<file path="src/rtl/xout_window_accum_pkg.sv">
// Shared types and helpers for the XOUT window accumulator.
package xout_pkg;

  // ACCUM: gathering samples of the current window.
  // HOLD:  a finished window total is waiting for the sink.
  typedef enum logic {
    ACCUM = 1'b0,
    HOLD  = 1'b1
  } state_t;

  // Width of the emitted-window counter; it wraps naturally.
  localparam int CNT_W = 16;

  // Sum width that holds n full-scale dw-bit samples without overflow.
  function automatic int sum_width(input int dw, input int n);
    return dw + $clog2(n);
  endfunction

endpackage

</file>
<file path="src/rtl/xout_window_accum_window_counter.sv">
// Sample index within the current window. The index wraps to zero on
// i_clear, and flags the first and the last sample position of a window.
module window_counter #(
  parameter int NSAMPLES = 4
) (
  input  logic i_clk,
  input  logic i_rst,
  input  logic i_advance,
  input  logic i_clear,
  output logic o_first,
  output logic o_last
);

  localparam int IW = (NSAMPLES > 1) ? $clog2(NSAMPLES) : 1;

  logic [IW-1:0] r_idx;

  // Index register: clear wins over advance so a closing sample restarts at 0.
  always_ff @(posedge i_clk) begin
    // NOTE: sequential state uses non-blocking assignments so every register
    // samples pre-edge values, independent of block ordering.
    if (i_rst) begin
      r_idx <= '0;
    end else if (i_clear) begin
      r_idx <= '0;
    end else if (i_advance) begin
      r_idx <= r_idx + IW'(1);
    end
  end

  assign o_first = (r_idx == '0);
  assign o_last  = (r_idx == IW'(NSAMPLES - 1));

endmodule

</file>
<file path="src/rtl/xout_window_accum.sv">
// Sums fixed windows of NSAMPLES accepted XOUT samples and presents each
// total on a valid/ready output. Sink backpressure stalls input acceptance.
// Optional feature: define XOUT_WINDOW_MINMAX_EN to add SUM_MIN/SUM_MAX,
// the smallest and largest sample of each emitted window.
module xout_window_accum
  import xout_pkg::*;
#(
  parameter int DW       = 8,
  parameter int NSAMPLES = 4,
  parameter int SW       = sum_width(DW, NSAMPLES)
) (
  input  logic             CLK,
  input  logic             RST,
  input  logic [DW-1:0]    DIN,
  input  logic             DIN_VALID,
  output logic             DIN_READY,
  output logic [SW-1:0]    SUM_OUT,
  output logic             SUM_VALID,
  input  logic             SUM_READY,
  output logic [CNT_W-1:0] SUM_CNT
`ifdef XOUT_WINDOW_MINMAX_EN
  ,
  output logic [DW-1:0]    SUM_MIN,
  output logic [DW-1:0]    SUM_MAX
`endif
);

  state_t           r_state;
  state_t           w_state_next;
  logic [SW-1:0]    r_acc;
  logic [SW-1:0]    r_sum;
  logic [CNT_W-1:0] r_sum_cnt;

  logic             w_accept;
  logic             w_handshake;
  logic             w_first;
  logic             w_last;
  logic             w_close;
  logic [SW-1:0]    w_din_ext;
  logic [SW-1:0]    w_total;

  // A held total blocks input unless the sink takes it this very cycle.
  assign SUM_VALID   = (r_state == HOLD);
  assign DIN_READY   = !SUM_VALID || SUM_READY;
  assign w_accept    = DIN_VALID && DIN_READY;
  assign w_handshake = SUM_VALID && SUM_READY;
  assign w_close     = w_accept && w_last;
  assign w_din_ext   = SW'(DIN);
  assign w_total     = r_acc + w_din_ext;

  window_counter #(
    .NSAMPLES (NSAMPLES)
  ) u_window_counter (
    .i_clk     (CLK),
    .i_rst     (RST),
    .i_advance (w_accept),
    .i_clear   (w_close),
    .o_first   (w_first),
    .o_last    (w_last)
  );

  // State register.
  always_ff @(posedge CLK) begin
    if (RST) begin
      r_state <= ACCUM;
    end else begin
      r_state <= w_state_next;
    end
  end

  // Next state: closing a window always (re)enters HOLD, even when the
  // previous total is consumed in the same cycle.
  always_comb begin
    // NOTE: default assignment first so no path leaves w_state_next unassigned
    // (which would infer a latch).
    w_state_next = r_state;
    case (r_state)
      ACCUM: begin
        if (w_close) begin
          w_state_next = HOLD;
        end
      end
      HOLD: begin
        if (w_close) begin
          w_state_next = HOLD;
        end else if (w_handshake) begin
          w_state_next = ACCUM;
        end
      end
      default: w_state_next = ACCUM;
    endcase
  end

  // Accumulator, registered window total and emitted-window counter.
  always_ff @(posedge CLK) begin
    if (RST) begin
      r_acc     <= '0;
      r_sum     <= '0;
      r_sum_cnt <= '0;
    end else begin
      if (w_accept) begin
        if (w_close) begin
          r_acc <= '0;
        end else if (w_first) begin
          r_acc <= w_din_ext;
        end else begin
          r_acc <= w_total;
        end
      end
      if (w_close) begin
        r_sum <= w_total;
      end
      if (w_handshake) begin
        r_sum_cnt <= r_sum_cnt + CNT_W'(1);
      end
    end
  end

  assign SUM_OUT = r_sum;
  assign SUM_CNT = r_sum_cnt;

`ifdef XOUT_WINDOW_MINMAX_EN
  logic [DW-1:0] r_min;
  logic [DW-1:0] r_max;
  logic [DW-1:0] r_sum_min;
  logic [DW-1:0] r_sum_max;
  logic [DW-1:0] w_min_next;
  logic [DW-1:0] w_max_next;

  // Running extremes including the current sample; the first sample seeds them.
  always_comb begin
    w_min_next = r_min;
    w_max_next = r_max;
    if (w_first) begin
      w_min_next = DIN;
      w_max_next = DIN;
    end else begin
      if (DIN < r_min) begin
        w_min_next = DIN;
      end
      if (DIN > r_max) begin
        w_max_next = DIN;
      end
    end
  end

  // Trackers follow accepted samples; emitted extremes load with SUM_OUT.
  always_ff @(posedge CLK) begin
    if (RST) begin
      r_min     <= '0;
      r_max     <= '0;
      r_sum_min <= '0;
      r_sum_max <= '0;
    end else begin
      if (w_accept) begin
        r_min <= w_min_next;
        r_max <= w_max_next;
      end
      if (w_close) begin
        r_sum_min <= w_min_next;
        r_sum_max <= w_max_next;
      end
    end
  end

  assign SUM_MIN = r_sum_min;
  assign SUM_MAX = r_sum_max;
`endif

endmodule
</file>
<file path="config.mk">
export PLATFORM = ihp-sg13g2
export DESIGN_NAME = xout_window_accum
export DESIGN_NICKNAME = d
export VERILOG_FILES = /design/src/rtl/xout_window_accum_pkg.sv /design/src/rtl/xout_window_accum_window_counter.sv /design/src/rtl/xout_window_accum.sv
export SDC_FILE = /design/constraint.sdc
export NUM_CORES = 1
export LEC_CHECK = 0
export BUFFER_PORTS_ARGS = -buffer_cell sg13g2_buf_4
export CELL_PAD_IN_SITES_DETAIL_PLACEMENT = 2
export CELL_PAD_IN_SITES_GLOBAL_PLACEMENT = 2
export CORE_MARGIN = 20
export CORE_UTILIZATION = 37
export DETAILED_ROUTE_END_ITERATION = 10
export GPL_TIMING_DRIVEN = 0
export HOLD_SLACK_MARGIN = 0.03
export PLACE_DENSITY = 0.9
export RECOVER_POWER = 50
export SLEW_MARGIN = 0
export SYNTH_ARGS = -nofsm -noshare
export SYNTH_HDL_FRONTEND = slang
export SYNTH_SLANG_ARGS = --single-unit
</file>
<file path="constraint.sdc">
create_clock -name CLK -period 1.6 [get_ports CLK]
set_input_delay 0.24 -clock CLK [delete_from_list [all_inputs] [get_ports CLK]]
set_output_delay 0.24 -clock CLK [all_outputs]
set_load 0.02 [all_outputs]
</file>
==> results.json, run 1 <==
{
  "outcome": "finished clean",
  "design_power_total_mw": 2.083,
  "synth.avg_cell_area_um2": 14.87,
  "die_w_um": 149.1,
  "path_max_fanout": 5,
  "clkTransAtPathRegs_ns": 0.04,
  "leakage_nw": 386.6,
  "drt_first_pass_iters": 4,
  "critPathLaunchType": "flop",
  "syn_to_final_growth_pct": 20.98,
  "placement.io_buffers": 39,
  "cts_tree": "built",
  "yosys_warnings": 1,
  "pre_cts_ws_ns": -0.1991,
  "fin_crit_ns": 1.522,
  "grtUsageTotal": 0.06708,
  "crit_path_end_kind": "flop",
  "finalSetupViolCount": 0,
  "reg2reg_depth": 8,
  "holdPathEnd": "r_acc[0]$_SDFFE_PP0P_",
  "grt_max_degree": 9,
  "numCtsBuffers": 9,
  "clock_sinks": 39,
  "die_h_um": 149.1,
  "wirelength_um": 10710,
  "dp.cells": 383,
  "synthCells": 296,
  "synth_ff_type": "dfrbpq_1",
  "ios": 40,
  "p_per_area_nw_per_um2": 391.2,
  "dp_hpwl_um": 8286,
  "die_area_um2": 22220,
  "fin_nets": 413,
  "yosys.area.top_type": "dfrbpq_1",
  "period_share": 0.9512,
  "grt_pass1_wl_um": 16610,
  "max_slew_margin": 0.9052,
  "row_count": 28,
  "coreArea_um2": 11480,
  "drc": 0,
  "hold_start": "DIN[0]",
  "worstMarginPinSlew_ns": 0.2378,
  "fmax_mhz": 657.1,
  "maxCapViolations": 0,
  "crit_arrival_ns": 1.62,
  "ctsLongestPathBuffers": 2,
  "hold_class": "primary input to flop",
  "path_class": "flop to flop",
  "fin_area_um2": 5325,
  "synth_top_area_frac": 0.4341,
  "cts_root_buf": "buf_4",
  "ir_drop_uv": 5414,
  "synth_cell_types": 33,
  "hold_viol": 0,
  "globalplace.congestion": 0.4795,
  "whs_path_depth": 3,
  "wl_per_cell_um": 26.78,
  "fin_ws_ns": 0.07809,
  "grt_antenna_before_repair": 0,
  "drive_gt1_frac": 0.09000,
  "synth.top_cells.by_area": "dfrbpq_1, xnor2_1, nand2_1",
  "overflow": 0,
  "diodes": 0,
  "start_util": 0.3834,
  "ctsHtreeMaxLevel": 3,
  "vias": 2270,
  "antenna_left": 0,
  "fin_skew_ns": 0.007538,
  "ff2ff_setup_slack_ns": 0.08,
  "ys_seq_area_frac": 0.4341,
  "drv_fanout": 0,
  "stdcell_count": 400,
  "required_ns": 1.70,
  "timing.hold.ws_ns": 0.2353,
  "reg2reg_to": "r_acc[7]$_SDFFE_PP0P_",
  "drt-initial-drc-count": 191,
  "grt_pass1_vias": 2466,
  "synth_area_um2": 4402,
  "clock_latency_ns": 0.23,
  "routed_via_density": 5.675,
  "placed_area_um2": 5316,
  "taps": 0,
  "r2r-start": "r_acc[0]$_SDFFE_PP0P_",
  "final_max_slew_viol_count": 0,
  "synth-seq-cells": 39
}
[state kept, by name, indices dropped and copies added, names as in the netlist]
signal                  cells
r_acc                      10
SUM_VALID                   1
u_window_counter.r_idx      2
SUM_CNT                    16
SUM_OUT                    10
[cells in the mapped netlist, drive strengths merged (6+ instances only)]
| cell type | instances |
|---|---|
| inv | 12 |
| buf | 14 |
| a21oi | 28 |
| dfrbpq | 39 |
| nand3 | 15 |
| and2 | 8 |
| nand2 | 35 |
| xnor2 | 20 |
| xor2 | 14 |
| nor3 | 11 |
| nand4 | 6 |
| nor2 | 33 |
| a221oi | 7 |
| o21ai | 24 |
[layout make-up]
class / instances / area, um2
buffer: 14 / 117.9
sequential: 39 / 1912
timing repair buffer: 56 / 499.0
clock inverter: 1 / 5.443
tie: 39 / 283.0
fill: 811 / 6156
inverter: 12 / 65.32
multi-input combinational: 230 / 2312
clock buffer: 9 / 130.6
[cell usage in the layout (no fill, tap or decap), types with 3 or more instances in the layout]
cell      instances
xnor2_1          20
nand4_1           6
o21ai_1          24
nand2_2           3
dfrbpq_1         38
nor2b_1           4
tiehi            39
or2_1             3
buf_2             3
nand3_1          15
and2_1            8
inv_1            13
a21o_1            3
xor2_1           14
a221oi_1          7
nand2_1          32
and3_1            3
nand2b_1          3
buf_1            54
nor3_1           10
a22oi_1           4
a21oi_1          27
buf_4            21
nor2_1           31
[critical path: stages (launching register included)]
cell and delay, ns:
dfrbpq_2 0.22, nand2_2 0.09, o21ai_1 0.22, a21oi_1 0.12, a221oi_1 0.21, buf_2 0.16
a21o_2 0.14, mux2_2 0.18, a21oi_2 0.06
[metal layers]
metal / global-route usage / vias to the layer above / wire length (um)
Metal1: - / 1217 / -
Metal4: 0 / 0 / 201
Metal2: 0.1809 / 1011 / 6132
Metal3: 0.09777 / 42 / 4376
Metal5: 0 / - / 0
[how the worst max path moves through the flow]
| stage | start | endpoint | slack [ns] | cells past startpoint |
|---|---|---|---|---|
| after floorplan | SUM_VALID$_SDFF_PP0_ | SUM_CNT[15]$_SDFFE_PP0P_ | 0.15 | 7 |
| after global placement | SUM_READY | SUM_OUT[8]$_SDFFE_PP0P_ | -0.22 | 8 |
| after detailed placement | DIN[0] | r_acc[7]$_SDFFE_PP0P_ | -0.20 | 8 |
| after CTS | SUM_VALID$_SDFF_PP0_ | SUM_OUT[8]$_SDFFE_PP0P_ | 0.01 | 8 |
| after global routing | r_acc[0]$_SDFFE_PP0P_ | r_acc[9]$_SDFFE_PP0P_ | -0.03 | 8 |
| final | r_acc[0]$_SDFFE_PP0P_ | r_acc[7]$_SDFFE_PP0P_ | 0.08 | 8 |
[power by group]
part / total, mW / internal, mW / switching (mW)
clock: 0.437 / 0.208 / 0.228
sequential: 1.37 / 1.35 / 0.0220
combinational: 0.273 / 0.105 / 0.168
[logic make-up (layout without fill, tap and decap cells)]
group           count (synthesis)  after routing  share of synthesized area
other cells                     1             39                   0.001649
buf+inv                        26             92                    0.04163
simple gates                  126            126                     0.2444
xor+xnor                       34             34                     0.1121
compound gates                 67             67                     0.1533
mux                             3              3                    0.01278
flops                          39             39                     0.4341
[through the flow]
step                        util   TNS, ns
final                     0.4638         0
after global placement    0.4567    -1.965
after global routing      0.4638  -0.02558
after CTS                 0.4799         0
after floorplan                -         0
after detailed placement  0.4630    -1.842
[what timing repair did]
action,in CTS,in global routing
gates resized for setup,1,4
endpoints found under the hold margin,0,0
hold buffers,0,0
pin swaps,3,3
setup buffers,6,1
setup endpoints to repair,14,11
Power figures use the tool's default switching activity.
==> run 2: changes to the inputs <==
Settings changed: CAP_MARGIN set to 30, CORE_MARGIN 20 to unset.
==> results.json, run 2 (synthesis gave the netlist of run 1 again) <==
{
  "outcome": "finished clean",
  "finalSetupViolCount": 0,
  "layout_commonest_cell": "buf_1",
  "fin_crit_ns": 1.462,
  "period_share": 0.9135,
  "globalplace.congestion": 0.4806,
  "die_w_um": 144.1,
  "drv_fanout": 0,
  "final_cell_mix": "buf_1, dfrbpq_1, tiehi, nor2_1, nand2_1",
  "taps": 0,
  "hold_class": "primary input to flop",
  "p_int_mw": 1.666,
  "power_frac_seq": 0.657,
  "rsz0062_at_grt": "no",
  "ios": 40,
  "worstMarginPinSlew_ns": 0.2412,
  "cts_root_buf": "buf_4",
  "clock_latency_ns": 0.23,
  "vias": 2329,
  "syn_to_final_growth_pct": 21.19,
  "wl_metal2_um": 6219,
  "top_layer_used": "Metal4",
  "overflow": 0,
  "postCtsHoldBufs": 0,
  "switching_share": 0.2029,
  "largest_reg_flops": 16,
  "placement.io_buffers": 39,
  "leakage_nw": 385.6,
  "finish.utilization": 0.4646,
  "die_h_um": 144.1,
  "routed_via_density": 5.823,
  "coreArea_um2": 11480,
  "hold_viol": 0,
  "grtUsageTotal": 0.07266,
  "ir_drop_uv": 4206,
  "p_switching_mw": 0.4244,
  "cts_tree": "built",
  "wl_per_cell_um": 26.51,
  "path_max_fanout": 5,
  "crit_arrival_ns": 1.57,
  "clock_sinks": 39,
  "ctsLongestPathBuffers": 2,
  "ctsHtreeMaxLevel": 3,
  "die_area_um2": 20760,
  "fillers": 815,
  "grt_antenna_before_repair": 0,
  "crit_path_end_kind": "flop",
  "timing.hold.ws_ns": 0.2191,
  "numCtsBuffers": 9,
  "p_per_area_nw_per_um2": 392.0,
  "maxCapViolations": 0,
  "wirelength_um": 10600,
  "diodes": 0,
  "row_count": 28,
  "drt-initial-drc-count": 177,
  "path_class": "flop to flop",
  "fin_nets": 413,
  "critPathLaunchType": "flop",
  "drt_first_pass_iters": 4,
  "wl_metal3_um": 4215,
  "max_slew_margin": 0.9038,
  "clkTransAtPathRegs_ns": 0.05,
  "p_clk_frac": 0.211,
  "metal4_length_um": 166,
  "fin_tns_setup_ns": 0,
  "fin_skew_ns": 0.006299,
  "final_max_slew_viol_count": 0,
  "grt_pass1_vias": 2549,
  "start_util": 0.3834,
  "pwr-share-comb": 0.132,
  "drc": 0,
  "grt_max_degree": 9,
  "dp_hpwl_um": 8413,
  "drive_gt1_frac": 0.09500,
  "required_ns": 1.71,
  "antenna_left": 0,
  "grt_pass1_wl_um": 17310,
  "fmax_mhz": 684.2
}
run 2: cell count changes in the layout (fill, tap and decap cells not counted):
cell / change
buf_1: -1
buf_2: +1
dfrbpq_1: +1
dfrbpq_2: -1
nand2_1: -1
nand2_2: +1
nand2b_1: -1
nand2b_2: +1
run 2: cell type report:
| cell class | instances | area, um2 | share of cell area |
|---|---|---|---|
| Multi-Input combinational cell | 230 | 2321 | 0.4350 |
| Sequential cell | 39 | 1911 | 0.3582 |
| Timing Repair Buffer | 56 | 500.8 | 0.09388 |
| Tie cell | 39 | 283.0 | 0.05306 |
| Clock buffer | 9 | 130.6 | 0.02449 |
| Buffer | 14 | 117.9 | 0.02211 |
| Inverter | 12 | 65.32 | 0.01224 |
| Clock inverter | 1 | 5.443 | 0.001020 |
run 2: stage by stage:
stage | worst slack [ns] | power (mW) | cell area (um2) | instances
6_report | 0.1384 | 2.091 | 5334 | 400
5_1_grt | 0.01144 | 2.190 | 5334 | 400
4_1_cts | 0.003206 | 2.110 | 5494 | 397
3_5_place_dp | -0.2005 | 1.659 | 5316 | 383
3_3_place_gp | -0.2395 | 1.637 | 5244 | 373
2_1_floorplan | 0.1498 | 1.564 | 4678 | 334
run 2: path summary, 6_finish.rpt:
kind / startpoint / endpoint / slack, ns / cells past startpoint
max: SUM_VALID$_SDFF_PP0_ / SUM_CNT[15]$_SDFFE_PP0P_ / 0.14 / 8
min: DIN[0] / r_acc[0]$_SDFFE_PP0P_ / 0.22 / 3
max reg2reg: SUM_VALID$_SDFF_PP0_ / SUM_CNT[15]$_SDFFE_PP0P_ / 0.14 / 8
min reg2reg: SUM_OUT[8]$_SDFFE_PP0P_ / SUM_OUT[8]$_SDFFE_PP0P_ / 0.29 / 2
run 2: worst max-delay path: stages, from the launching register on:
cell	delay, ns
dfrbpq_1	0.24
and4_1	0.24
nand4_1	0.11
buf_4	0.12
nor3_2	0.16
nand4_1	0.18
or2_1	0.15
xor2_1	0.10
nor2_1	0.05
run 2: power groups by stage:
stage	sequential, mW	clock, mW	combinational, mW
2_1_floorplan	1.38	0	0.179
3_3_place_gp	1.39	0	0.249
3_5_place_dp	1.39	0	0.269
4_1_cts	1.37	0.465	0.273
5_1_grt	1.37	0.505	0.311
6_report	1.37	0.442	0.276
run 2: what timing repair did:
action                     4_1_cts  5_1_grt
resized for setup                1        5
setup buffers                    4        3
setup endpoints to repair       14       13
pin swaps                        3        3
run 2: layer usage:
| metal | vias to the layer above | global-route usage |
|---|---|---|
| Metal1 | 1215 | - |
| Metal5 | - | 0 |
| Metal3 | 36 | 0.1036 |
| Metal4 | 0 | 0 |
| Metal2 | 1078 | 0.1991 |
==> run 3: changes to the inputs <==
Settings changed: BUFFER_PORTS_ARGS -buffer_cell sg13g2_buf_4 to unset, CORE_UTILIZATION 37 to 40, DONT_BUFFER_PORTS set to 1, GPL_TIMING_DRIVEN 0 to unset, MAX_ROUTING_LAYER set to Metal4.
==> results.json, run 3 (synthesis gave the netlist of run 1 again) <==
{
  "cts_root_buf": "buf_4",
  "grtUsageTotal": 0.09687,
  "metal4_usage": 0,
  "hold_start": "RST",
  "die_area_um2": 19570,
  "drive_gt1_frac": 0.05932,
  "cts_tree": "built",
  "hold_viol": 0,
  "whs_path_depth": 1,
  "reg2reg_to": "SUM_OUT[8]$_SDFFE_PP0P_",
  "coreArea_um2": 10680,
  "grt_pass1_wl_um": 15260,
  "ios": 40,
  "required_ns": 1.70,
  "row_count": 27,
  "final_cell_mix": "dfrbpq_1, tiehi, nand2_1, nor2_1, a21oi_1",
  "overflow": 0,
  "dp_hpwl_um": 7093,
  "reg2reg_depth": 9,
  "top_usage_layer": "Metal2",
  "grt_antenna_before_repair": 0,
  "period_share": 0.9583,
  "postCtsHoldBufs": 0,
  "ctsLongestPathBuffers": 2,
  "start_util": 0.4122,
  "dp.cells": 339,
  "largest_reg_flops": 16,
  "holdPathEnd": "r_acc[7]$_SDFFE_PP0P_",
  "worstMarginPinSlew_ns": 0.2397,
  "path_max_fanout": 5,
  "finalSetupViolCount": 0,
  "syn_to_final_growth_pct": 10.96,
  "vias": 2106,
  "clock_sinks": 39,
  "die_w_um": 139.9,
  "taps": 0,
  "grt_util_metal2": 0.1830,
  "fin_crit_ns": 1.533,
  "drt-initial-drc-count": 138,
  "maxCapViolations": 0,
  "path_class": "flop to flop",
  "ff2ff_setup_slack_ns": 0.07,
  "wirelength_um": 9381,
  "die_h_um": 139.9,
  "fmax_mhz": 652.2,
  "finish.utilization": 0.4574,
  "outcome": "finished clean",
  "drc": 0,
  "placement.io_buffers": 0,
  "r2r-start": "r_acc[0]$_SDFFE_PP0P_",
  "leakage_nw": 367.5,
  "wl_per_cell_um": 26.50,
  "numCtsBuffers": 9,
  "stdcell_count": 354,
  "grt_pass1_vias": 2314,
  "clkTransAtPathRegs_ns": 0.05,
  "hold_class": "primary input to flop",
  "grt.metal3_usage": 0.1050,
  "drv_fanout": 0,
  "ir_drop_uv": 5666,
  "globalplace.congestion": 0.5626,
  "final_max_slew_viol_count": 0,
  "placed_area_um2": 4707,
  "fin_area_um2": 4884,
  "fin_nets": 367,
  "crit_arrival_ns": 1.63,
  "drt_first_pass_iters": 4,
  "p_per_area_nw_per_um2": 417.5,
  "antenna_left": 0,
  "max_slew_margin": 0.9044,
  "critPathLaunchType": "flop",
  "clock_latency_ns": 0.24,
  "diodes": 0,
  "routed_via_density": 5.949,
  "fin_skew_ns": 0.01163,
  "grt_max_degree": 35,
  "ctsHtreeMaxLevel": 3,
  "crit_path_end_kind": "flop",
  "timing.hold.ws_ns": 0.05931,
  "design_power_total_mw": 2.039
}
==> run 3: cell types whose count changed in the layout (fill, tap and decap cells not counted) <==
cell | before | now
buf_1 | 53 | 20
buf_4 | 21 | 10
nand2_1 | 31 | 34
nand2_2 | 4 | 1
and4_1 | 2 | 1
and4_2 | 0 | 1
buf_2 | 4 | 3
buf_8 | 1 | 0
nand2b_1 | 2 | 3
nand2b_2 | 1 | 0
nor2_1 | 31 | 32
nor2_2 | 2 | 1
==> run 3: worst max-delay path by stage <==
stage                          start                       end  slack, ns  cells after the start
2_1_floorplan   SUM_VALID$_SDFF_PP0_  SUM_CNT[15]$_SDFFE_PP0P_       0.15                      7
3_3_place_gp                  DIN[0]     r_acc[8]$_SDFFE_PP0P_       0.12                      7
3_5_place_dp                  DIN[0]     r_acc[8]$_SDFFE_PP0P_       0.06                      7
4_1_cts        r_acc[0]$_SDFFE_PP0P_     r_acc[8]$_SDFFE_PP0P_       0.03                      7
5_1_grt        r_acc[0]$_SDFFE_PP0P_   SUM_OUT[9]$_SDFFE_PP0P_      -0.05                      8
6_report       r_acc[0]$_SDFFE_PP0P_   SUM_OUT[8]$_SDFFE_PP0P_       0.07                      9
==> run 3: area by class of cell <==
type                       instances  area [um2]
inverter                          12       65.32
fill                             725        5795
multi-input combinational        230        2302
timing repair buffer              24       186.9
clock buffer                       9       130.6
sequential                        39        1911
tie                               39       283.0
clock inverter                     1       5.443
==> run 3: layer usage <==
layer   routed length, um  share of wire  vias to the layer above
Metal4                 44         0.0047                        0
Metal2               5269           0.56                      968
Metal3               4067           0.43                       14
Metal5                  0              0                        -
Metal1                  -              -                     1124
==> run 3: critical path: stages, from the launching register on <==
cell and delay (ns):
dfrbpq_1 0.23, nand2_2 0.11, o21ai_1 0.12, buf_2 0.12, a21o_1 0.16, nand2_1 0.14
a221oi_1 0.26, buf_1 0.12, nor3_1 0.04, o21ai_1 0.09
==> run 3: through the flow <==
stage	worst slack (ns)	setup TNS [ns]
CTS	0.03427	0
floorplan	0.1498	0
detailed placement	0.05929	0
global route	-0.04546	-0.1900
global placement	0.1205	0
finish	0.06670	0
==> run 3: timing repair <==
item,CTS,global route
setup buffers,0,5
gates resized for setup,0,2
endpoints found under the setup margin,0,10
==> run 3: where the power goes <==
group | switching, mW | internal (mW) | total, mW
combinational | 0.128 | 0.0859 | 0.214
clock | 0.235 | 0.208 | 0.443
sequential | 0.0310 | 1.35 | 1.38
total | 0.394 | 1.65 | 2.04
